This run uses the IHP SG13G2 PDK with a modified .lib file. The gates' delay, capacitance and power values were changed, so the results differ from those of the original IHP SG13G2. The other PDK files (.lef, .gds, wire RC) are unchanged.

[config.mk]
export PLATFORM = ihp-sg13g2
export DESIGN_NAME = usb_tx_encoder
export DESIGN_NICKNAME = d
export VERILOG_FILES = /design/src/rtl/usb_pkg.sv /design/src/rtl/usb_crc16.sv /design/src/rtl/usb_tx_encoder.sv
export SDC_FILE = /design/constraint.sdc
export NUM_CORES = 1
export LEC_CHECK = 0
export ABC_AREA = 1
export ABC_CLOCK_PERIOD_IN_PS = 2130
export BUFFER_PORTS_ARGS = -buffer_cell sg13g2_buf_2
export CAP_MARGIN = 40
export CORE_UTILIZATION = 60
export CTS_CLUSTER_SIZE = 8
export DETAILED_ROUTE_END_ITERATION = 10
export GPL_ROUTABILITY_DRIVEN = 0
export LIB_FILES = /design/modified/sg13g2_stdcell_typ_1p20V_25C.lib
export PLACE_DENSITY = 0.82
export SLEW_MARGIN = 30
export SYNTH_ARGS = -nofsm -noshare
export SYNTH_HDL_FRONTEND = slang
export SYNTH_SLANG_ARGS = --single-unit
[constraint.sdc]
create_clock -name clk -period 2.13 [get_ports clk]
set_clock_uncertainty 0.15 [all_clocks]
set_input_delay 0.1065 -clock clk [delete_from_list [all_inputs] [get_ports clk]]
set_output_delay 0.1065 -clock clk [all_outputs]
set_load 0.05 [all_outputs]
[src/rtl/usb_pkg.sv]
// Shared USB transmit types and constants. DATA1 support is compiled in only when
// USB_TX_DATA1_EN is defined.
package usb_pkg;

    typedef enum logic [2:0] {
        TxNone  = 3'd0,
        TxData0 = 3'd1,
        TxAck   = 3'd2,
        TxNak   = 3'd3,
        TxStall = 3'd4,
        TxData1 = 3'd5
    } tx_packet_t;

    typedef enum logic [2:0] {
        StIdle,
        StSync,
        StPid,
        StData,
        StCrcLo,
        StCrcHi,
        StEopSe0,
        StEopJ
    } tx_state_t;

    localparam logic [7:0]  PID_DATA0  = 8'hC3;
    localparam logic [7:0]  PID_DATA1  = 8'h4B;
    localparam logic [7:0]  PID_ACK    = 8'hD2;
    localparam logic [7:0]  PID_NAK    = 8'h5A;
    localparam logic [7:0]  PID_STALL  = 8'h1E;
    localparam logic [7:0]  SYNC_BYTE  = 8'h80;
    localparam logic [15:0] CRC16_POLY = 16'h8005;
    localparam logic [15:0] CRC16_INIT = 16'hFFFF;

    function automatic logic [7:0] pid_byte(input tx_packet_t pkt);
        logic [7:0] pid;
        case (pkt)
            TxAck:   pid = PID_ACK;
            TxNak:   pid = PID_NAK;
            TxStall: pid = PID_STALL;
`ifdef USB_TX_DATA1_EN
            TxData1: pid = PID_DATA1;
`endif
            default: pid = PID_DATA0;
        endcase
        return pid;
    endfunction

endpackage

[src/rtl/usb_crc16.sv]
// Serial CRC16 (poly 0x8005, init 0xFFFF), one message bit per enabled cycle.
// Kept standalone so the receive-side checker can reuse it.
module usb_crc16
    import usb_pkg::*;
(
    input  logic        clk,
    input  logic        n_rst,
    input  logic        clear,
    input  logic        enable,
    input  logic        din,
    output logic [15:0] crc
);

    logic [15:0] crc_q, crc_d;
    logic        feedback;

    always_comb begin
        feedback = din ^ crc_q[15];
        crc_d    = crc_q;
        if (clear) begin
            crc_d = CRC16_INIT;
        end else if (enable) begin
            crc_d = {crc_q[14:0], 1'b0} ^ (feedback ? CRC16_POLY : 16'h0000);
        end
    end

    always_ff @(posedge clk or negedge n_rst) begin
        if (!n_rst) begin
            crc_q <= CRC16_INIT;
        end else begin
            crc_q <= crc_d;
        end
    end

    assign crc = crc_q;

endmodule

[src/rtl/usb_tx_encoder.sv]
// USB full-speed transmit encoder: SYNC, PID, payload, CRC16 and EOP with bit stuffing
// and NRZI. Define USB_TX_DATA1_EN to accept tx_packet=5 (DATA1).
module usb_tx_encoder
    import usb_pkg::*;
#(
    parameter int unsigned CLKS_PER_BIT = 4,
    parameter int unsigned MAX_PAYLOAD  = 64
) (
    input  logic       clk,
    input  logic       n_rst,
    input  logic [2:0] tx_packet,
    input  logic [6:0] buffer_occ,
    input  logic [7:0] tx_data,
    output logic       get_tx_data,
    output logic       dp_out,
    output logic       dm_out,
    output logic       tx_transfer_active
);

    localparam int unsigned BcW  = (CLKS_PER_BIT > 1) ? $clog2(CLKS_PER_BIT) : 1;
    localparam int unsigned CntW = $clog2(MAX_PAYLOAD + 1);
    localparam logic [BcW-1:0]  BitLast = BcW'(CLKS_PER_BIT - 1);
    localparam logic [CntW-1:0] CntMax  = CntW'(MAX_PAYLOAD);

    tx_state_t       state_q, state_d;
    tx_packet_t      pkt_q, pkt_d;
    logic [BcW-1:0]  bit_cnt_q, bit_cnt_d;
    logic [7:0]      shift_q, shift_d;
    logic [3:0]      bit_idx_q, bit_idx_d;
    logic [2:0]      ones_q, ones_d;
    logic [CntW-1:0] byte_cnt_q, byte_cnt_d;
    logic            line_q, line_d;
    logic            dp_q, dp_d;
    logic            dm_q, dm_d;
    logic            pop_q, pop_d;
    logic            active_q, active_d;

    logic            crc_clear, crc_en, crc_din;
    logic [15:0]     crc;
    logic            accept_ok, is_data, emit, tx_bit, send_se0;

    usb_crc16 u_crc (
        .clk    (clk),
        .n_rst  (n_rst),
        .clear  (crc_clear),
        .enable (crc_en),
        .din    (crc_din),
        .crc    (crc)
    );

    always_comb begin
        case (tx_packet)
            TxData0, TxAck, TxNak, TxStall: accept_ok = 1'b1;
`ifdef USB_TX_DATA1_EN
            TxData1:                        accept_ok = 1'b1;
`endif
            default:                        accept_ok = 1'b0;
        endcase
    end

`ifdef USB_TX_DATA1_EN
    assign is_data = (pkt_q == TxData0) || (pkt_q == TxData1);
`else
    assign is_data = (pkt_q == TxData0);
`endif

    always_comb begin
        state_d    = state_q;
        pkt_d      = pkt_q;
        bit_cnt_d  = bit_cnt_q;
        shift_d    = shift_q;
        bit_idx_d  = bit_idx_q;
        ones_d     = ones_q;
        byte_cnt_d = byte_cnt_q;
        line_d     = line_q;
        dp_d       = dp_q;
        dm_d       = dm_q;
        pop_d      = 1'b0;
        active_d   = active_q;
        crc_clear  = 1'b0;
        crc_en     = 1'b0;
        crc_din    = 1'b0;
        emit       = 1'b0;
        tx_bit     = 1'b0;
        send_se0   = 1'b0;

        // The accepting edge already drives the first SYNC bit.
        if (state_q == StIdle) begin
            bit_cnt_d = '0;
            if (accept_ok) begin
                pkt_d      = tx_packet_t'(tx_packet);
                state_d    = StSync;
                shift_d    = SYNC_BYTE;
                bit_idx_d  = 4'd0;
                ones_d     = 3'd0;
                byte_cnt_d = '0;
                line_d     = 1'b1;
                active_d   = 1'b1;
                crc_clear  = 1'b1;
                emit       = 1'b1;
            end
        end else if (bit_cnt_q == BitLast) begin
            bit_cnt_d = '0;
            emit      = 1'b1;
        end else begin
            bit_cnt_d = bit_cnt_q + BcW'(1);
        end

        if (emit) begin
            case (state_d)
                StEopSe0: begin
                    if (bit_idx_d == 4'd2) begin
                        state_d = StEopJ;
                        line_d  = 1'b1;
                        dp_d    = 1'b1;
                        dm_d    = 1'b0;
                    end else begin
                        bit_idx_d = bit_idx_d + 4'd1;
                    end
                end
                StEopJ: begin
                    state_d  = StIdle;
                    active_d = 1'b0;
                end
                default: begin
                    // A pending stuff bit goes out before any field change, so the shifter stalls.
                    if (ones_d == 3'd6) begin
                        ones_d = 3'd0;
                    end else begin
                        if (bit_idx_d == 4'd8) begin
                            case (state_d)
                                StSync: begin
                                    state_d   = StPid;
                                    shift_d   = pid_byte(pkt_q);
                                    bit_idx_d = 4'd0;
                                end
                                StPid, StData: begin
                                    if (!is_data) begin
                                        send_se0 = 1'b1;
                                    end else if (buffer_occ != '0 && byte_cnt_d < CntMax) begin
                                        state_d    = StData;
                                        shift_d    = tx_data;
                                        bit_idx_d  = 4'd0;
                                        byte_cnt_d = byte_cnt_d + CntW'(1);
                                        pop_d      = 1'b1;
                                    end else begin
                                        state_d   = StCrcLo;
                                        shift_d   = ~crc[7:0];
                                        bit_idx_d = 4'd0;
                                    end
                                end
                                StCrcLo: begin
                                    state_d   = StCrcHi;
                                    shift_d   = ~crc[15:8];
                                    bit_idx_d = 4'd0;
                                end
                                default: send_se0 = 1'b1;
                            endcase
                        end
                        if (!send_se0) begin
                            tx_bit    = shift_d[0];
                            shift_d   = {1'b0, shift_d[7:1]};
                            bit_idx_d = bit_idx_d + 4'd1;
                            ones_d    = tx_bit ? ones_d + 3'd1 : 3'd0;
                            if (state_d == StData) begin
                                crc_en  = 1'b1;
                                crc_din = tx_bit;
                            end
                        end
                    end

                    if (send_se0) begin
                        state_d   = StEopSe0;
                        bit_idx_d = 4'd1;
                        dp_d      = 1'b0;
                        dm_d      = 1'b0;
                    end else begin
                        if (!tx_bit) begin
                            line_d = ~line_d;
                        end
                        dp_d = line_d;
                        dm_d = ~line_d;
                    end
                end
            endcase
        end
    end

    always_ff @(posedge clk or negedge n_rst) begin
        if (!n_rst) begin
            state_q    <= StIdle;
            pkt_q      <= TxNone;
            bit_cnt_q  <= '0;
            shift_q    <= 8'h00;
            bit_idx_q  <= 4'd0;
            ones_q     <= 3'd0;
            byte_cnt_q <= '0;
            line_q     <= 1'b1;
            dp_q       <= 1'b1;
            dm_q       <= 1'b0;
            pop_q      <= 1'b0;
            active_q   <= 1'b0;
        end else begin
            state_q    <= state_d;
            pkt_q      <= pkt_d;
            bit_cnt_q  <= bit_cnt_d;
            shift_q    <= shift_d;
            bit_idx_q  <= bit_idx_d;
            ones_q     <= ones_d;
            byte_cnt_q <= byte_cnt_d;
            line_q     <= line_d;
            dp_q       <= dp_d;
            dm_q       <= dm_d;
            pop_q      <= pop_d;
            active_q   <= active_d;
        end
    end

    assign get_tx_data        = pop_q;
    assign dp_out             = dp_q;
    assign dm_out             = dm_q;
    assign tx_transfer_active = active_q;

endmodule

[ihp-sg13g2_excerpts/config.mk]
# Excerpt of ihp-sg13g2/config.mk
# The design's config.mk overrides what is set with ?=.
export DONT_USE_CELLS += \
sg13g2_lgcp_1 \
sg13g2_sighold \
sg13g2_slgcp_1 \
sg13g2_dfrbp_2
export MIN_ROUTING_LAYER    ?= Metal2
export MAX_ROUTING_LAYER    ?= Metal5
[ihp-sg13g2_excerpts/tech.lef]
# Excerpt of ihp-sg13g2/lef/sg13g2_tech.lef
LAYER Metal2
  TYPE ROUTING ;
  DIRECTION VERTICAL ;
  PITCH 0.48 ;
  WIDTH 0.20 ;
END Metal2
LAYER Metal3
  TYPE ROUTING ;
  DIRECTION HORIZONTAL ;
  PITCH 0.42 ;
  WIDTH 0.20 ;
END Metal3
LAYER Metal4
  TYPE ROUTING ;
  DIRECTION VERTICAL ;
  PITCH 0.48 ;
  WIDTH 0.20 ;
END Metal4
LAYER Metal5
  TYPE ROUTING ;
  DIRECTION HORIZONTAL ;
  PITCH 0.42 ;
  WIDTH 0.20 ;
END Metal5
# Excerpt of ihp-sg13g2/lef/sg13g2_stdcell.lef
SITE CoreSite
  CLASS CORE ;
  SIZE 0.48 BY 3.78 ;
END CoreSite
[ihp-sg13g2_excerpts/setRC.tcl]
# Excerpt of ihp-sg13g2/setRC.tcl
# Resistance in kohm and capacitance in pF, per um of wire. Final timing uses extracted values instead.
set_layer_rc -layer Metal2 -resistance 2.53519E-03 -capacitance 1.69121E-04
set_layer_rc -layer Metal3 -resistance 1.54329E-03 -capacitance 1.82832E-04
set_layer_rc -layer Metal4 -resistance 6.31424E-04 -capacitance 1.66454E-04
set_layer_rc -layer Metal5 -resistance 6.84051E-04 -capacitance 8.57431E-05
set_wire_rc -signal -resistance 2.07259E-03 -capacitance 1.73072E-04
set_wire_rc -clock -resistance 2.48603E-03 -capacitance 1.44812E-04
[ihp-sg13g2_excerpts/modified/cells.lib]
/* modified .lib (not the original values) */
/* Excerpt of the modified library that the flow read. Cells: for some kinds of gate, the type with
   the most total area after synthesis of the first run. Some cells of the worst setup path after
   layout of the first run are included. Delay tables are given for some arcs of that path, cut to
   the rows and columns near its slews and loads. Of an arc's conditions, only those that set its
   delay on the path are kept. Further tables are examples, with their first few index points only.
   Other cells, attributes and tables are omitted. */
/* /design/modified/sg13g2_stdcell_typ_1p20V_25C.lib (modified) */
library (sg13g2_stdcell_typ_1p20V_25C) {
  delay_model : table_lookup;
  capacitive_load_unit (1,pf);
  leakage_power_unit : "1pW";
  time_unit : "1ns";
  voltage_unit : "1V";
  input_threshold_pct_fall : 50;
  input_threshold_pct_rise : 50;
  nom_voltage : 1.2;
  output_threshold_pct_fall : 50;
  output_threshold_pct_rise : 50;
  slew_lower_threshold_pct_fall : 20;
  slew_lower_threshold_pct_rise : 20;
  slew_upper_threshold_pct_fall : 80;
  slew_upper_threshold_pct_rise : 80;
  power_lut_template (POWER_7x7ds1) {
    variable_1 : input_transition_time;
    variable_2 : total_output_net_capacitance;
  }
  lu_table_template (TIMING_DELAY_7x7ds1) {
    variable_1 : input_net_transition;
    variable_2 : total_output_net_capacitance;
  }
  power_lut_template (passive_POWER_7x1ds1) {
    variable_1 : input_transition_time;
  }
  cell (sg13g2_a21oi_1) {
    area : 9.072;
    cell_leakage_power : 132.793;
    pin (Y) {
      direction : "output";
      function : "!((A1*A2)+B1)";
      timing () {
        related_pin : "B1";
        timing_sense : negative_unate;
        timing_type : combinational;
        when : "(A1 * !A2)";
        cell_fall (TIMING_DELAY_7x7ds1) {
          index_1 ("0.0186, 0.0966");
          index_2 ("0.001, 0.0234");
          values ( \
            "0.0209254, 0.0698919", \
            "0.0414056, 0.113292" \
          );
        }
      }
      internal_power () {
        related_pin : "B1";
        rise_power (POWER_7x7ds1) {
          index_1 ("0.0186, 0.0966, 0.174");
          index_2 ("0.001, 0.0234");
          values ( \
            "0.00235911, 0.00282981", \
            "0.00229658, 0.00256801", \
            "0.00245858, 0.00248748" \
          );
        }
      }
    }
    pin (A1) {
      direction : "input";
      capacitance : 0.00319476;
      rise_capacitance : 0.00316508;
      fall_capacitance : 0.00322444;
    }
    pin (A2) {
      direction : "input";
      capacitance : 0.00323246;
      rise_capacitance : 0.00328157;
      fall_capacitance : 0.00318335;
    }
    pin (B1) {
      direction : "input";
      capacitance : 0.00305099;
      rise_capacitance : 0.00312573;
      fall_capacitance : 0.00297626;
    }
  }
  cell (sg13g2_and2_1) {
    area : 9.072;
    cell_leakage_power : 249.074;
    pin (X) {
      direction : "output";
      function : "(A*B)";
    }
    pin (A) {
      direction : "input";
      capacitance : 0.00251713;
      rise_capacitance : 0.00251893;
      fall_capacitance : 0.00251533;
    }
    pin (B) {
      direction : "input";
      capacitance : 0.00251076;
      rise_capacitance : 0.0025636;
      fall_capacitance : 0.00245791;
    }
  }
  cell (sg13g2_and2_2) {
    area : 10.8864;
    pin (X) {
      direction : "output";
      function : "(A*B)";
      timing () {
        related_pin : "A";
        timing_sense : positive_unate;
        timing_type : combinational;
        cell_rise (TIMING_DELAY_7x7ds1) {
          index_1 ("0.0186, 0.0966, 0.174");
          index_2 ("0.001, 0.0468");
          values ( \
            "0.0656646, 0.127926", \
            "0.0947536, 0.157688", \
            "0.115574, 0.180031" \
          );
        }
      }
    }
    pin (A) {
      direction : "input";
      capacitance : 0.00251325;
      rise_capacitance : 0.00251721;
      fall_capacitance : 0.00250928;
    }
    pin (B) {
      direction : "input";
      capacitance : 0.00252769;
      rise_capacitance : 0.0025853;
      fall_capacitance : 0.00247008;
    }
  }
  cell (sg13g2_buf_2) {
    area : 9.072;
    pin (X) {
      direction : "output";
      function : "A";
      timing () {
        related_pin : "A";
        timing_sense : positive_unate;
        timing_type : combinational;
        cell_fall (TIMING_DELAY_7x7ds1) {
          index_1 ("0.0186, 0.0966");
          index_2 ("0.001, 0.0468, 0.078");
          values ( \
            "0.052501, 0.105408, 0.135627", \
            "0.0837027, 0.137728, 0.16802" \
          );
        }
      }
    }
    pin (A) {
      direction : "input";
      capacitance : 0.0031693;
      rise_capacitance : 0.00322223;
      fall_capacitance : 0.00311638;
    }
  }
  cell (sg13g2_buf_4) {
    area : 14.5152;
    cell_leakage_power : 398.078;
    pin (X) {
      direction : "output";
      function : "A";
    }
    pin (A) {
      direction : "input";
      capacitance : 0.0044796;
      rise_capacitance : 0.00466963;
      fall_capacitance : 0.00428958;
    }
  }
  cell (sg13g2_dfrbpq_1) {
    area : 48.9888;
    cell_leakage_power : 893.403;
    pin (Q) {
      direction : "output";
      function : "IQ";
      timing () {
        related_pin : "CLK";
        timing_sense : non_unate;
        timing_type : rising_edge;
        cell_rise (TIMING_DELAY_7x7ds1) {
          index_1 ("0.0186, 0.0966");
          index_2 ("0.001, 0.0234");
          values ( \
            "0.151623, 0.214909", \
            "0.188067, 0.251911" \
          );
        }
      }
    }
    pin (CLK) {
      direction : "input";
      capacitance : 0.00243732;
      rise_capacitance : 0.00261303;
      fall_capacitance : 0.00223232;
      internal_power () {
        rise_power (passive_POWER_7x1ds1) {
          index_1 ("0.0186, 0.0966");
          values ( \
            "0.00850604, 0.00820859" \
          );
        }
      }
    }
    pin (D) {
      direction : "input";
      capacitance : 0.00124927;
      rise_capacitance : 0.00124039;
      fall_capacitance : 0.00125815;
    }
    pin (RESET_B) {
      direction : "input";
      capacitance : 0.00447626;
      rise_capacitance : 0.004485;
      fall_capacitance : 0.00446897;
    }
    ff (IQ,IQN) {
      clear : "RESET_B'";
      clocked_on : "CLK";
      next_state : "D";
    }
  }
  cell (sg13g2_inv_1) {
    area : 5.4432;
    cell_leakage_power : 139.867;
    pin (Y) {
      direction : "output";
      function : "!(A)";
      internal_power () {
        related_pin : "A";
        rise_power (POWER_7x7ds1) {
          index_1 ("0.0186, 0.0966");
          index_2 ("0.001, 0.0234");
          values ( \
            "0.00132098, 0.0016987", \
            "0.00132059, 0.00148844" \
          );
        }
      }
    }
    pin (A) {
      direction : "input";
      capacitance : 0.00306817;
      rise_capacitance : 0.00312354;
      fall_capacitance : 0.00301281;
    }
  }
  cell (sg13g2_inv_2) {
    area : 7.2576;
    pin (Y) {
      direction : "output";
      function : "!(A)";
      timing () {
        related_pin : "A";
        timing_sense : negative_unate;
        timing_type : combinational;
        cell_rise (TIMING_DELAY_7x7ds1) {
          index_1 ("0.0186, 0.0966");
          index_2 ("0.001, 0.0468, 0.078");
          values ( \
            "0.0164513, 0.0775579, 0.117345", \
            "0.0309704, 0.116579, 0.157961" \
          );
        }
      }
    }
    pin (A) {
      direction : "input";
      capacitance : 0.00607212;
      rise_capacitance : 0.00618075;
      fall_capacitance : 0.00596348;
    }
  }
  cell (sg13g2_mux2_1) {
    area : 18.144;
    cell_leakage_power : 302.997;
    pin (X) {
      direction : "output";
      function : "(!S*A0)+(S*A1)";
      timing () {
        related_pin : "A0";
        timing_sense : positive_unate;
        timing_type : combinational;
        cell_rise (TIMING_DELAY_7x7ds1) {
          index_1 ("0.0186, 0.0966");
          index_2 ("0.001, 0.0234");
          values ( \
            "0.0668757, 0.126655", \
            "0.0969375, 0.156998" \
          );
        }
      }
    }
    pin (A0) {
      direction : "input";
      capacitance : 0.00316983;
      rise_capacitance : 0.00321823;
      fall_capacitance : 0.00312141;
    }
    pin (A1) {
      direction : "input";
      capacitance : 0.00328846;
      rise_capacitance : 0.00333667;
      fall_capacitance : 0.00324024;
    }
    pin (S) {
      direction : "input";
      capacitance : 0.00575735;
      rise_capacitance : 0.00581011;
      fall_capacitance : 0.00570459;
    }
  }
  cell (sg13g2_nand2_1) {
    area : 7.2576;
    cell_leakage_power : 103.994;
    pin (Y) {
      direction : "output";
      function : "!(A*B)";
    }
    pin (A) {
      direction : "input";
      capacitance : 0.00331882;
      rise_capacitance : 0.00336679;
      fall_capacitance : 0.00327085;
    }
    pin (B) {
      direction : "input";
      capacitance : 0.00342484;
      rise_capacitance : 0.00356043;
      fall_capacitance : 0.00328923;
    }
  }
  cell (sg13g2_nand2_2) {
    area : 10.8864;
    pin (Y) {
      direction : "output";
      function : "!(A*B)";
      timing () {
        related_pin : "A";
        timing_sense : negative_unate;
        timing_type : combinational;
        cell_fall (TIMING_DELAY_7x7ds1) {
          index_1 ("0.0186, 0.0966");
          index_2 ("0.001, 0.0468");
          values ( \
            "0.0369195, 0.170888", \
            "0.0647234, 0.225947" \
          );
        }
      }
    }
    pin (A) {
      direction : "input";
      capacitance : 0.00643036;
      rise_capacitance : 0.00653685;
      fall_capacitance : 0.00632388;
    }
    pin (B) {
      direction : "input";
      capacitance : 0.0065701;
      rise_capacitance : 0.00684516;
      fall_capacitance : 0.00629504;
    }
  }
  cell (sg13g2_nor2_1) {
    area : 7.2576;
    cell_leakage_power : 129.361;
    pin (Y) {
      direction : "output";
      function : "!(A+B)";
    }
    pin (A) {
      direction : "input";
      capacitance : 0.00380085;
      rise_capacitance : 0.00376523;
      fall_capacitance : 0.00383647;
    }
    pin (B) {
      direction : "input";
      capacitance : 0.00364882;
      rise_capacitance : 0.00374096;
      fall_capacitance : 0.00355668;
    }
  }
  cell (sg13g2_nor2_2) {
    area : 10.8864;
    pin (Y) {
      direction : "output";
      function : "!(A+B)";
      timing () {
        related_pin : "B";
        timing_sense : negative_unate;
        timing_type : combinational;
        cell_rise (TIMING_DELAY_7x7ds1) {
          index_1 ("0.0186, 0.0966");
          index_2 ("0.001, 0.0234");
          values ( \
            "0.0335458, 0.107263", \
            "0.0557117, 0.143901" \
          );
        }
      }
    }
    pin (A) {
      direction : "input";
      capacitance : 0.00725415;
      rise_capacitance : 0.007197;
      fall_capacitance : 0.0073113;
    }
    pin (B) {
      direction : "input";
      capacitance : 0.0070054;
      rise_capacitance : 0.0071889;
      fall_capacitance : 0.00682189;
    }
  }
  cell (sg13g2_o21ai_1) {
    area : 9.072;
    cell_leakage_power : 269.743;
    pin (Y) {
      direction : "output";
      function : "!((A1+A2)*B1)";
      timing () {
        related_pin : "A1";
        timing_sense : negative_unate;
        timing_type : combinational;
        cell_rise (TIMING_DELAY_7x7ds1) {
          index_1 ("0.0186, 0.0966");
          index_2 ("0.001, 0.0234, 0.039");
          values ( \
            "0.0728572, 0.243753, 0.360773", \
            "0.10393, 0.279075, 0.396402" \
          );
        }
      }
    }
    pin (A1) {
      direction : "input";
      capacitance : 0.00424815;
      rise_capacitance : 0.00436487;
      fall_capacitance : 0.00413144;
    }
    pin (A2) {
      direction : "input";
      capacitance : 0.00420916;
      rise_capacitance : 0.0044447;
      fall_capacitance : 0.00397361;
    }
    pin (B1) {
      direction : "input";
      capacitance : 0.00404413;
      rise_capacitance : 0.00415752;
      fall_capacitance : 0.00393075;
    }
  }
  cell (sg13g2_xnor2_1) {
    area : 14.5152;
    cell_leakage_power : 266.831;
    pin (Y) {
      direction : "output";
      function : "!(A^B)";
      timing () {
        related_pin : "A";
        timing_sense : non_unate;
        timing_type : combinational;
        cell_rise (TIMING_DELAY_7x7ds1) {
          index_1 ("0.0186, 0.0966");
          index_2 ("0.001, 0.0234, 0.039");
          values ( \
            "0.041885, 0.14354, 0.212787", \
            "0.0630921, 0.168309, 0.237837" \
          );
        }
      }
    }
    pin (A) {
      direction : "input";
      capacitance : 0.00624019;
      rise_capacitance : 0.00627703;
      fall_capacitance : 0.00620335;
    }
    pin (B) {
      direction : "input";
      capacitance : 0.00564802;
      rise_capacitance : 0.00567167;
      fall_capacitance : 0.00562438;
    }
  }
}
(results with the modified .lib)
* Cells and area after synthesis of the first run, for the excerpt's cell types *
instances and area
  library cell                   number  area of all instances (um2)
  dfrbpq_1                       51      2498.4
  inv_1                          104     566.1
  a21oi_1                        51      462.7
  nor2_1                         61      442.7
  nand2_1                        25      181.4
  xnor2_1                        7       101.6
  and2_1                         10      90.7
  nor2_2                         8       87.1
  buf_4                          3       43.5
  nand2_2                        4       43.5
  mux2_1                         2       36.3
  o21ai_1                        2       18.1
  and2_2                         1       10.9
  buf_2                          1       9.1
  inv_2                          1       7.3
  types not in the excerpt (14)  92      1009.1
  all cells                      423     5608.6

* Cell delays on the worst setup path of the routed design of the first run *
With extracted wires. A load is pins plus wire; the timer also models wire resistance, so a delay can differ from the table's value at that load.

start of the path
  kind = in2reg
  arrival at the input port = 0.1065 ns

arc by arc
  library cell   timing arc  edge in and out  wire delay to the input (ns)  input slew (ns)  fanout  load capacitance (pF)  arc delay (ns)  arrival at the output (ns)
  dlygate4sd3_1  A to X      fall to fall     0.0000                        0.0001           1       0.0043                 0.3098          0.4163
  buf_2          A to X      fall to fall     0.0000                        0.0348           2       0.0130                 0.0729          0.4893
  nor2_2         A to Y      fall to rise     0.0001                        0.0279           2       0.0143                 0.0890          0.5783
  xnor2_1        A to Y      rise to rise     0.0003                        0.0810           4       0.0249                 0.1696          0.7482
  nand2_2        B to Y      rise to fall     0.0006                        0.1746           2       0.0121                 0.1363          0.8850
  inv_2          A to Y      fall to rise     0.0001                        0.0875           2       0.0149                 0.0543          0.9395
  buf_4          A to X      rise to rise     0.0001                        0.0440           6       0.0361                 0.0973          1.0369
  nor2_2         B to Y      rise to fall     0.0003                        0.0443           3       0.0208                 0.0610          1.0981
  nor2_2         B to Y      fall to rise     0.0004                        0.0717           1       0.0137                 0.0960          1.1946
  inv_2          A to Y      rise to fall     0.0003                        0.0854           2       0.0121                 0.0468          1.2418
  nor2_2         A to Y      fall to rise     0.0001                        0.0320           2       0.0081                 0.0703          1.3121
  and2_2         A to X      rise to rise     0.0001                        0.0574           3       0.0155                 0.0999          1.4121
  nand2_2        A to Y      rise to fall     0.0001                        0.0390           2       0.0128                 0.0803          1.4925
  nor2_2         A to Y      fall to rise     0.0001                        0.0828           3       0.0189                 0.1262          1.6189
  nand2_2        B to Y      rise to fall     0.0003                        0.1043           4       0.0208                 0.1436          1.7628
  buf_1          A to X      fall to fall     0.0002                        0.1041           1       0.0099                 0.0945          1.8575
  nor2_2         B to Y      fall to rise     0.0001                        0.0355           1       0.0086                 0.0643          1.9219
  a21oi_1        B1 to Y     rise to fall     0.0001                        0.0615           1       0.0056                 0.0448          1.9668
  nor2_1         B to Y      fall to rise     0.0001                        0.0647           1       0.0025                 0.0627          2.0296

end of the path
  arrival time = 2.0296 ns
  required time = 2.0654 ns
  setup slack = 0.0358 ns

(results with the modified .lib)
==> impl.org, run 1 <==
** Status
- Run status :: complete, no violations

** Power and ir drop
- Proportion of total power due to net switching :: 0.170
- The internal power of the cells totals ~1.1 mW.
- Leakage power figure :: 372 nW
- Maximum vdd drop :: between 2 and 2.5 mV
- Summing internal, switching and leakage power gives ~1.3 mW.
- For this design the total switching power over the nets is 0.225 mW.
- For this design the ratio of total power to cell area is between 200 and 250 nW/um^2.
- The share of total power dissipated in the clock network is 0.249.
- Share of power burned in registers :: 0.726
- Proportion of power drawn by combinational gates :: 0.025

** Layout
- Area taken by multi-input logic gates :: 2490 um^2
- Proportion of layout cells with a drive suffix above 1 :: 0.142
- The finished cells cover 6400 um^2.
- After filler insertion, the fill cell instance count of the layout stands at 450.
- Once layout is complete, the cells apart from fillers number 507.
- Final #Nets :: 524
- Combined flip-flop and latch cell area :: 2500 um^2
- The area growth from synthesis to layout is 14.1%.
- Core utilization of the finished layout :: 0.706
- The number of antenna diodes in the final layout is 0.

** Clocking
- CTS saw 51 sinks.
- Maximum buffer depth of the clock tree :: 2
- Number of clock buffers inserted by TritonCTS :: 9
- Clock H-tree levels :: 3
- The tree is rooted in a sg13g2_buf_4.
- Clock-pin slew reported for the worst setup and hold paths after clock tree synthesis :: 50 ps
- At the later pin of the worst-skew pair, clock insertion delay measures 210 ps.
- TritonCTS built the clock tree.

** Yosys
- Cell with the most instances after synthesis :: sg13g2_inv_1
- Sequential area share after synthesis :: 0.445
- Cell types with the highest counts after synthesis :: sg13g2_inv_1 (104), sg13g2_nor2_1 (61), sg13g2_a21oi_1 (51), sg13g2_dfrbpq_1 (51), sg13g2_a22oi_1 (41)
- Flip-flop cell with the highest count after synthesis :: sg13g2_dfrbpq_1
- sg13g2_dfrbpq_1 takes more of the synthesized area than any other cell.
- The synthesized netlist occupies a cell area of 5610 um^2.
- In this run, synthesis produced a sequential element count of 51.
- Dominant cells by area after synthesis :: sg13g2_dfrbpq_1 (45%), sg13g2_inv_1 (10%), sg13g2_a21oi_1 (8.2%)
- For this run, the number of Yosys warnings is 1.
- Synthesis produced approximately 420 cells.
- Fraction of synthesized cell area taken by the top area cell type :: 0.445
- Net Count, Synth :: 443
- Unique masters post-synth :: 29
- Synthesized area divided by synthesized cell count :: 13.3 um^2

** Global route
- Across every metal layer, demand over resource in global routing totals 0.0855.
- The initial antenna violation count was 0.
- Largest net degree at the start of global routing :: 9
- The first global-routing pass estimated 17200 um of wire.
- The number of global-route vias before repair came to between 2000 and 3000.
- For this run the aggregate overflow at the end of global routing stands at 0.

** Route
- The final route contains 3034 vias.
- In the routed design, unresolved DRC markers number 0.
- In the routed layout, each cell is associated on average with a via count of 5.98.
- Total length of routed wires :: about 11000 um
- The first routing iteration left about 250 violations.
- Post-detailed-route count of antenna-violating nets :: 0
- Before antenna repair, the detailed router went through 5 iterations.
- Dividing the detail-routed wire length by the instance count gives between 20 and 25 um.

** Die
- Across the placement rows, the number of tap cells is 0.
- Area of the core region :: 9070 um^2
- The floorplan step set the die height to about 130 um.
- The die is ~130 um wide.
- Full die area :: ~17000 um^2
- Rows :: 25
- The initial utilization of the core area, before any placement, comes to 0.618.
- 24 I/O pins were placed.

** Timing
- After routing, the total negative slack on setup checks comes to 0 ps.
- Peak clock frequency supported by timing :: 478 MHz
- Worst slew pin tran :: between 300 and 400 ps
- The count of final max-slew check failures is 0.
- Least setup slack across all paths after layout :: 35.8 ps
- Fin crit period :: between 2000 and 2500 ps
- The number of max-fanout violations in the final report was 0.
- Of the available clock period, the critical path in the final layout requires 0.983.
- Final-layout worst hold slack :: 127 ps
- In this run the tightest slew margin relative to its limit is 0.852.
- The hold violation count in the final report was 0.
- Setup-failing EPs final :: 0

** Placed design
- Number of input and output port buffers inserted :: 23
- Standard cell area after detailed placement :: 5990 um^2
- HPWL Detailed :: 8060 um
- Prior to clock tree synthesis, the placed netlist has a worst setup slack of a little over 50 ps.
- In this run, placement finished with an instance count of 473.

** Critical path
- STA classifies the critical path startpoint as an input pin.
- Crit path required time :: 2070 ps
- Largest fanout on the critical path :: 6
- The critical path in this run is classified as in2reg.
- Sort of element at the end of the critical path :: flip-flop
- At the worst endpoint, the arrival time is 2030 ps.

** Job
- Max-cap violations in this run came to 0.

** Min path
- Worst min path class :: reg2reg
logic make-up after synthesis:
| family | count (synthesis) | share of synthesized area |
|---|---|---|
| DFF | 51 | 0.445 |
| muxes | 2 | 0.00647 |
| AOI/OAI and AO/OA | 101 | 0.183 |
| and+or+nand+nor | 146 | 0.222 |
| xor gates and xnor gates | 10 | 0.0259 |
| buffers and inverters | 113 | 0.117 |
metal layers:
| metal | global-route usage | wire length [um] | up-vias |
|---|---|---|---|
| Metal3 | 0.125 | 4500 | 103 |
| Metal4 | 0 | 513 | 0 |
| Metal2 | 0.231 | 5570 | 1359 |
| Metal5 | 0 | 0 | - |
| Metal1 | - | - | 1572 |
what timing repair did:
item                                    4_1_cts  5_1_grt
endpoints found under the hold margin         7        0
setup buffers                                 0       16
hold buffers                                  4        0
endpoints found under the setup margin        0       30
resized for setup                             0       18
sequential cells by signal, indices dropped and copies added (netlist names), 2 cells and up:
| signal | count |
|---|---|
| shift_q | 8 |
| pkt_q | 3 |
| byte_cnt_q | 7 |
| ones_q | 3 |
| u_crc.crc | 16 |
| bit_idx_q | 4 |
| bit_cnt_q | 2 |
| state_q | 3 |
layout by cell type (no fill, tap or decap), types with 2 or more instances in the layout:
| master | count |
|---|---|
| sg13g2_a21oi_2 | 3 |
| sg13g2_and3_1 | 3 |
| sg13g2_xor2_1 | 3 |
| sg13g2_nand2_1 | 24 |
| sg13g2_dfrbpq_1 | 51 |
| sg13g2_inv_2 | 5 |
| sg13g2_o21ai_1 | 2 |
| sg13g2_nor2_1 | 57 |
| sg13g2_a221oi_1 | 5 |
| sg13g2_a22oi_1 | 41 |
| sg13g2_inv_1 | 100 |
| sg13g2_nor3_2 | 5 |
| sg13g2_buf_1 | 47 |
| sg13g2_buf_2 | 30 |
| sg13g2_nand2b_1 | 2 |
| sg13g2_a21o_1 | 2 |
| sg13g2_dlygate4sd3_1 | 4 |
| sg13g2_xnor2_1 | 7 |
| sg13g2_nor2_2 | 12 |
| sg13g2_nor3_1 | 17 |
| sg13g2_and2_1 | 10 |
| sg13g2_a21oi_1 | 48 |
| sg13g2_nor2b_1 | 7 |
| sg13g2_nand2_2 | 5 |
| sg13g2_buf_4 | 10 |
| sg13g2_mux2_1 | 2 |
worst paths after layout:
check,start,to,slack [ps],cells past startpoint
min in group asynchronous,n_rst,shift_q[5]$_DFF_PN0_,260,2
min reg2reg,bit_cnt_q[0]$_DFF_PN0_,bit_cnt_q[0]$_DFF_PN0_,130,1
max in group asynchronous,n_rst,byte_cnt_q[6]$_DFF_PN0_,1010,5
min,bit_cnt_q[0]$_DFF_PN0_,bit_cnt_q[0]$_DFF_PN0_,130,1
max,tx_packet[1],byte_cnt_q[4]$_DFF_PN0_,40,19
max reg2reg,state_q[1]$_DFF_PN0_,byte_cnt_q[4]$_DFF_PN0_,120,15
worst max-delay path, stage by stage:
cell and delay, ps:
sg13g2_dlygate4sd3_1 310, sg13g2_buf_2 70, sg13g2_nor2_2 90, sg13g2_xnor2_1 170, sg13g2_nand2_2 140, sg13g2_inv_2 50
sg13g2_buf_4 100, sg13g2_nor2_2 60, sg13g2_nor2_2 100, sg13g2_inv_2 50, sg13g2_nor2_2 70, sg13g2_and2_2 100
sg13g2_nand2_2 80, sg13g2_nor2_2 130, sg13g2_nand2_2 140, sg13g2_buf_1 90, sg13g2_nor2_2 60, sg13g2_a21oi_1 40
sg13g2_nor2_1 60
area by class of cell:
| type | instances | area share |
|---|---|---|
| multi-input cells | 259 | 0.389 |
| clock buffers | 14 | 0.0261 |
| inverters | 106 | 0.0924 |
| repair buffers | 77 | 0.103 |
| flip-flops and latches | 51 | 0.390 |
power by group through the flow:
stage	clock [mW]	combinational [mW]	sequential, mW
2_1_floorplan	0	0.00399	0.976
3_3_place_gp	0	0.0284	0.975
3_5_place_dp	0	0.0287	0.975
4_1_cts	0.340	0.0320	0.964
5_1_grt	0.376	0.0375	0.963
6_report	0.330	0.0339	0.964
Power figures use the tool's default switching activity.
==> run 2, diff against run 1 <==
Settings changed: BUFFER_PORTS_ARGS -buffer_cell sg13g2_buf_2 to unset, CELL_PAD_IN_SITES_DETAIL_PLACEMENT set to 1, CELL_PAD_IN_SITES_GLOBAL_PLACEMENT set to 1, CORE_UTILIZATION 60 to 49, DONT_BUFFER_PORTS set to 1, PLACE_DENSITY 0.82 to 0.83.
(results with the modified .lib)
==> impl.org, run 2 (synthesis gave the netlist of run 1 again) <==
** Clocking
- The H-tree was split into 3 levels.
- After clock tree synthesis, the clock-pin slew on the worst setup and hold paths is ~40 ps.
- Source-to-sink clock delay at the later pin of the worst-skew pair :: between 200 and 250 ps
- Root Buffer :: sg13g2_buf_4
- CTS tree :: built
- In this run the deepest clock path goes through 2 buffers.
- The number of clock buffers added by TritonCTS is 9.
- Counting every sink on the clock net gives 51.

** Status
- The flow ran to the end, and the final reports show no timing, DRC or antenna violations.

** Route
- In the routed design, unresolved DRC markers number 0.
- Highest layer used for signal routing :: Metal4
- Metal4 wire length :: approximately 530 um
- Dividing the detail-routed wire length by the instance count gives 24.7 um.
- The detailed router put a total of 6410 um of wire on Metal2.
- The detail route stage leaves a number of antenna-violating nets equal to 0.
- Total length of routed wires :: 11700 um
- Wire segments on Metal3 add up to between 4000 and 5000 um in the final route.
- After the first detailed-routing iteration, the DRC count stood at 264.
- For this block, the via count after detailed routing is 2861.
- The pre-antenna-repair detailed-routing pass consisted of 4 iterations.
- In the routed layout, each cell is associated on average with a via count of slightly above 6.

** Layout
- The final layout contains between 400 and 500 nets.
- Proportion of layout cells with a drive suffix above 1 :: 0.0784
- Commonest non-fill, non-tap cell in the layout :: sg13g2_inv_1
- Finished Layout Cells :: 472
- The number of antenna diodes in the final layout is 0.
- Commonest cells after routing, fill and taps aside :: sg13g2_inv_1 (104), sg13g2_nor2_1 (60), sg13g2_a21oi_1 (51)
- The register with the most flip-flops in the layout has 16 of them.
- Number of fill cells in the layout :: 797
- Final instance area :: 6070 um^2
- The area growth from synthesis to layout is 8.21%.

** Die
- Row generation in the floorplan step produced 27 rows.
- Number of placed I/O pins :: 24
- The initial utilization of the core area, before any placement, comes to 0.516.
- TAP cells :: 0
- Chip Height :: 142 um
- The die covers just over 20000 um^2.
- Horizontal die dimension :: 142 um
- The total area inside the core boundary comes to 10900 um^2.

** Critical path
- STA classifies the critical path startpoint as a flip-flop.
- Data arrival time of the critical path :: between 1500 and 2000 ps
- For the worst setup path, the data required time is 2070 ps.
- The worst setup path is captured at a flip-flop.
- By startpoint and endpoint, the worst setup path is classified as reg2reg.
- In this run the worst path has a maximum fanout of 6.

** Power and ir drop
- Power density over the cells :: between 200 and 250 nW/um^2
- The worst-case IR drop observed on VDD is 2.19 mV.
- The analysis attributes to cell leakage a power of 538 nW.

** Placed design
- Port buffering added 0 buffers.
- Counting tap cells, the placed design contains a total of 441 instances.
- Standard cell area after detailed placement :: 5720 um^2
- HPWL Detailed :: 8720 um

** Timing
- Setup violations remaining at the end of the flow were counted as 0.
- Period utilization :: 0.916
- Final-layout worst hold slack :: 97.3 ps
- Rel. slew slack :: 0.855
- The hold violation count in the final report is 0.
- The count of final max-slew check failures was 0.
- The number of max-fanout violations in the final report is 0.
- Peak clock frequency supported by timing :: 513 MHz
- Fin crit period :: a little under 2000 ps
- At the pin with the least slew margin, the transition time is around 360 ps.

** Global route
- Global routing finished with a remaining overflow of 0.
- Vias in the first global route :: roughly 3000
- Entering global routing, the biggest net connects 52 pins.
- Initial antenna violation count :: 0
- The first global-routing pass estimated 19000 um of wire.
- GRT Resource Usage Total :: 0.0837

** Min path
- Worst min path class :: in2reg

** Job
- Max-cap violations :: 0
==> run 2: cell count changes in the layout (fill, tap and decap cells not counted), moves of 3 or more <==
cell	before	now
sg13g2_nor2_1	57	60
sg13g2_a21oi_2	3	0
sg13g2_inv_1	100	104
sg13g2_buf_1	47	39
sg13g2_nor2_2	12	9
sg13g2_buf_2	30	3
sg13g2_inv_2	5	1
sg13g2_a21oi_1	48	51
==> run 2: worst max-delay path: stages (launching register included) <==
cell and delay (ps):
sg13g2_dfrbpq_1 220, sg13g2_nor3_2 120, sg13g2_buf_2 110, sg13g2_nand2_2 90, sg13g2_inv_1 90, sg13g2_nor2_1 90
sg13g2_inv_1 70, sg13g2_nor3_2 50, sg13g2_nor2_1 70, sg13g2_inv_1 60, sg13g2_nor2_2 70, sg13g2_and2_2 110
sg13g2_nand2_2 80, sg13g2_nor2_2 120, sg13g2_nand2_2 130, sg13g2_buf_1 100, sg13g2_o21ai_1 60, sg13g2_inv_1 50
==> run 2: path summary, 6_finish.rpt <==
kind	cells after the start	slack (ps)	start	to
max	17	180	state_q[0]$_DFF_PN0_	byte_cnt_q[2]$_DFF_PN0_
min	4	100	tx_packet[2]	bit_idx_q[3]$_DFF_PN0_
max reg2reg	17	180	state_q[0]$_DFF_PN0_	byte_cnt_q[2]$_DFF_PN0_
min reg2reg	1	120	bit_cnt_q[0]$_DFF_PN0_	bit_cnt_q[0]$_DFF_PN0_
max in group asynchronous	4	1080	n_rst	state_q[2]$_DFF_PN0_
min in group asynchronous	3	460	n_rst	state_q[0]$_DFF_PN0_
==> run 2: stage by stage <==
step | power, mW | setup TNS, ps | setup WS, ps | util
2_1_floorplan | 0.980 | 0 | 193 | -
3_3_place_gp | 0.981 | 0 | 155 | 0.526
3_5_place_dp | 0.981 | 0 | 51.5 | 0.526
4_1_cts | 1.33 | 0 | 28.2 | 0.547
5_1_grt | 1.38 | -6.40 | -6.40 | 0.558
6_report | 1.32 | 0 | 179 | 0.558
==> run 2: repair_timing <==
action / CTS / global route
hold buffers: 4 / 0
gates resized for setup: 0 / 6
endpoints found under the hold margin: 54 / 0
setup buffers: 0 / 4
endpoints found under the setup margin: 0 / 26
==> run 2: layer usage <==
| metal | global-route usage | up-vias |
|---|---|---|
| Metal1 | - | 1496 |
| Metal2 | 0.224 | 1291 |
| Metal3 | 0.120 | 74 |
| Metal4 | 0.00323 | 0 |
| Metal5 | 0 | - |
==> run 2: layout make-up <==
| type | count | area (um^2) | share of cell area |
|---|---|---|---|
| clock buffers | 14 | 167 | 0.0275 |
| multi-input cells | 259 | 2470 | 0.406 |
| repair buffers | 42 | 354 | 0.0583 |
| inverters | 106 | 584 | 0.0962 |
| flip-flops and latches | 51 | 2500 | 0.412 |
==> run 2: power by group <==
part / switching (mW) / internal, mW
registers: 0 / 0.964
clock network: 0.209 / 0.126
logic: 0.0167 / 0.00625
==> run 3, diff against run 2 <==
Settings changed: ABC_AREA 1 to unset, CORE_UTILIZATION 49 to 50.
(results with the modified .lib)
==> impl.org, run 3 <==
** Critical path
- Largest fanout on the critical path :: 6
- Startpoint type of the worst setup path :: flip-flop
- For the worst setup path, the data arrival time is 1960 ps.
- Measured in cells, the most critical reg-to-reg path has a length of 11.
- CP Launch Point :: bit_idx_q[2]$_DFF_PN0_
- Sort of element at the end of the critical path :: flip-flop
- Crit path required time :: 2060 ps
- WS Path Type :: reg2reg
- The endpoint identified for the worst register-to-register timing path is u_crc.crc[2]$_DFFE_PN1P_.
- Setup slack on the worst reg-to-reg path comes out at 100 ps.
- Worst flop-to-flop path startpoint :: bit_idx_q[2]$_DFF_PN0_

** Yosys
- Counting distinct cell types in the post-synthesis netlist gives 34.
- Of the post-synthesis cell area, the dominant cell type holds 0.449.
- After synthesis the netlist holds a flip-flop and latch count of 51.
- The largest total area in the synthesized netlist belongs to sg13g2_dfrbpq_1.
- Counting every net in the synthesized netlist gives 397.
- The synthesized netlist occupies a cell area of roughly 5600 um^2.
- In the post-synthesis netlist, the biggest area contributors are sg13g2_dfrbpq_1 (45%), sg13g2_nand2_1 (9.0%), sg13g2_o21ai_1 (7.8%).
- Synthesized area divided by synthesized cell count :: 14.8 um^2
- Cell types with the highest counts after synthesis :: sg13g2_nand2_1 (69), sg13g2_dfrbpq_1 (51), sg13g2_o21ai_1 (48), sg13g2_nor2_1 (27), sg13g2_a21oi_1 (18)
- Cell with the most instances after synthesis :: sg13g2_nand2_1
- Yosys warnings :: 1
- After technology mapping, the gate count stands at between 300 and 400.
- Of the synthesized area, sequential elements account for 0.449.
- The most used flip-flop cell after synthesis is sg13g2_dfrbpq_1.

** Clocking
- Clock-pin slew was measured on the worst setup and hold paths at 40 ps.
- Clock latency on the worst-skew pair, taken at its later pin, is 200 ps.
- Root Buffer :: sg13g2_buf_4
- CTS tree :: built
- Number of clock buffers inserted by TritonCTS :: 9
- Clock H-tree levels :: 3
- Maximum buffer depth of the clock tree :: 2
- Clock tree sinks :: 51

** Die
- Full die area :: 19700 um^2
- From bottom edge to top edge, the die measures ~140 um.
- The floorplan has 27 rows.
- Number of placed I/O pins :: 24
- The flow inserted 0 tap cells.
- The total area inside the core boundary comes to 10700 um^2.
- The die is 140 um wide.
- For this configuration, the core starts out at a cell density of 0.519.

** Min path
- In this run the most critical hold path is launched from tx_data[5].
- The worst hold path terminates at shift_q[4]$_DFF_PN0_.
- Number of stages on the worst hold path :: 4
- Worst min path class :: in2reg

** Route
- Routed Metal3 length :: roughly 5300 um
- Average wire length per cell after detail routing :: around 30 um
- In the detailed route, the total length drawn on Metal4 is approximately 400 um.
- Length of routed wiring on Metal2 :: just under 7000 um
- In this run the remaining antenna-violating nets after routing total 0.
- Detailed Route Iter0 Violations :: 204
- For this block, the via count after detailed routing is 2971.
- Highest layer used for signal routing :: Metal5
- After detailed routing, the number of remaining DRC violations is 0.
- Detailed Routing Iterations Pass 1 :: 4
- For this block, the routed nets add up to about 13000 um of wire.
- Via density per instance :: 6.96

** Power and ir drop
- The analysis attributes to cell leakage a power of 539 nW.
- Maximum vdd drop :: 2.65 mV
- Power density over the cells :: 258 nW/um^2

** Global route
- The initial antenna violation count came to 0.
- Across every metal layer, demand over resource in global routing totals 0.0881.
- The number of global-route vias before repair was just under 3000.
- Wire length of the first global-routing pass :: 19600 um
- Global route overflow :: 0
- Largest net degree at the start of global routing :: 52

** Layout
- Finished Layout Cells :: between 400 and 500
- The register with the most flip-flops in the layout has 16 of them.
- Leaving out fill and tap cells, the most frequent cell in the layout is sg13g2_nand2_1.
- Number of inserted diodes :: 0
- The area growth from synthesis to layout is 8.22%.
- In the final layout, the share of cells above drive strength 1 is 0.0539.
- Commonest cells after routing, fill and taps aside :: sg13g2_nand2_1 (69), sg13g2_buf_1 (54), sg13g2_dfrbpq_1 (50)
- Core utilization of the finished layout :: 0.561
- The final layout contains 444 nets.

** Placed design
- Port buffering added 0 buffers.
- Including well taps, the total number of placed cells is around 400.
- Detailed placement finished with a half-perimeter wire length of 8980 um.

** Timing
- The worst path needs 2030 ps of the cycle, external delays included.
- For the pin with the worst max-slew slack, the measured transition is approximately 480 ps.
- The hold violation count in the final report came to 0.
- The count of final max-slew check failures is 0.
- Setup-failing EPs final :: 0
- Rel. slew slack :: 0.809
- Dividing the final minimum period by the clock period gives 0.953.
- Derived from the worst setup path, the maximum achievable clock frequency is 493 MHz.
- The number of max-fanout violations in the final report is 0.

** Job
- Max-cap violations in this run came to 0.

** Status
- The run finished with clean final reports.
## run 3: how the worst max path moves through the flow
| stage | slack, ps | to |
|---|---|---|
| after global routing | -50 | u_crc.crc[9]$_DFFE_PN1P_ |
| final | 100 | u_crc.crc[2]$_DFFE_PN1P_ |
| after CTS | 0.09 | u_crc.crc[4]$_DFFE_PN1P_ |
| after floorplan | 170 | dp_out$_DFFE_PN1P_ |
| after detailed placement | 20 | u_crc.crc[4]$_DFFE_PN1P_ |
| after global placement | 70 | u_crc.crc[12]$_DFFE_PN1P_ |
## run 3: cell type report
| type | instances | area, um^2 |
|---|---|---|
| sequential | 51 | 2500 |
| timing repair buffer | 57 | 457 |
| fill | 759 | 4710 |
| multi-input combinational | 292 | 2830 |
| inverter | 13 | 70.8 |
| clock buffer | 14 | 167 |
## run 3: kinds of logic (layout without fill, tap and decap cells)
logic type	count (synthesis)	after routing	share of synthesized area
and+or+nand+nor	184	184	0.292
AOI/OAI and AO/OA	92	92	0.168
DFF	51	51	0.449
buffers and inverters	34	84	0.0457
xor gates and xnor gates	10	10	0.0261
muxes	6	6	0.0196
## run 3: critical path: stages (launching register included)
cell and delay [ps]:
sg13g2_dfrbpq_1 240, sg13g2_nor2_1 130, sg13g2_nand3b_1 160, sg13g2_buf_1 110, sg13g2_buf_1 100, sg13g2_or4_1 290
sg13g2_nand3b_1 130, sg13g2_or2_1 130, sg13g2_buf_1 110, sg13g2_nor4_1 80, sg13g2_o21ai_1 160, sg13g2_nand3_1 120
## run 3: per-layer routing
| layer | up-vias | global-route usage |
|---|---|---|
| Metal1 | 1465 | - |
| Metal2 | 1434 | 0.235 |
| Metal3 | 69 | 0.128 |
| Metal4 | 3 | 0.00283 |
| Metal5 | - | 0 |
## run 3: repair_timing
| item | in CTS | in global routing |
|---|---|---|
| pin swaps | 1 | 2 |
| setup endpoints to repair | 2 | 21 |
| setup buffers | 0 | 5 |
| gates resized for setup | 0 | 5 |
| endpoints found under the hold margin | 54 | 0 |
| hold buffers | 4 | 0 |
| cloned | 0 | 0 |
## run 3: per-stage QoR
step | area, um^2 | power (mW) | setup WS [ps] | TNS, ps | hold WS, ps
after floorplan | 5560 | 1.16 | 171 | 0 | 50.6
after global placement | 5680 | 1.20 | 66.6 | 0 | 70.2
after detailed placement | 5680 | 1.20 | 17.1 | 0 | 72.3
after CTS | 5910 | 1.56 | 0.0868 | 0 | 7.29
after global routing | 6020 | 1.62 | -48.4 | -248 | 9.89
final | 6020 | 1.56 | 99.7 | 0 | 28.2
## run 3: report_power, final
group | internal (mW) | switching [mW]
combinational | 0.0558 | 0.121
clock | 0.126 | 0.216
sequential | 1.01 | 0.0219
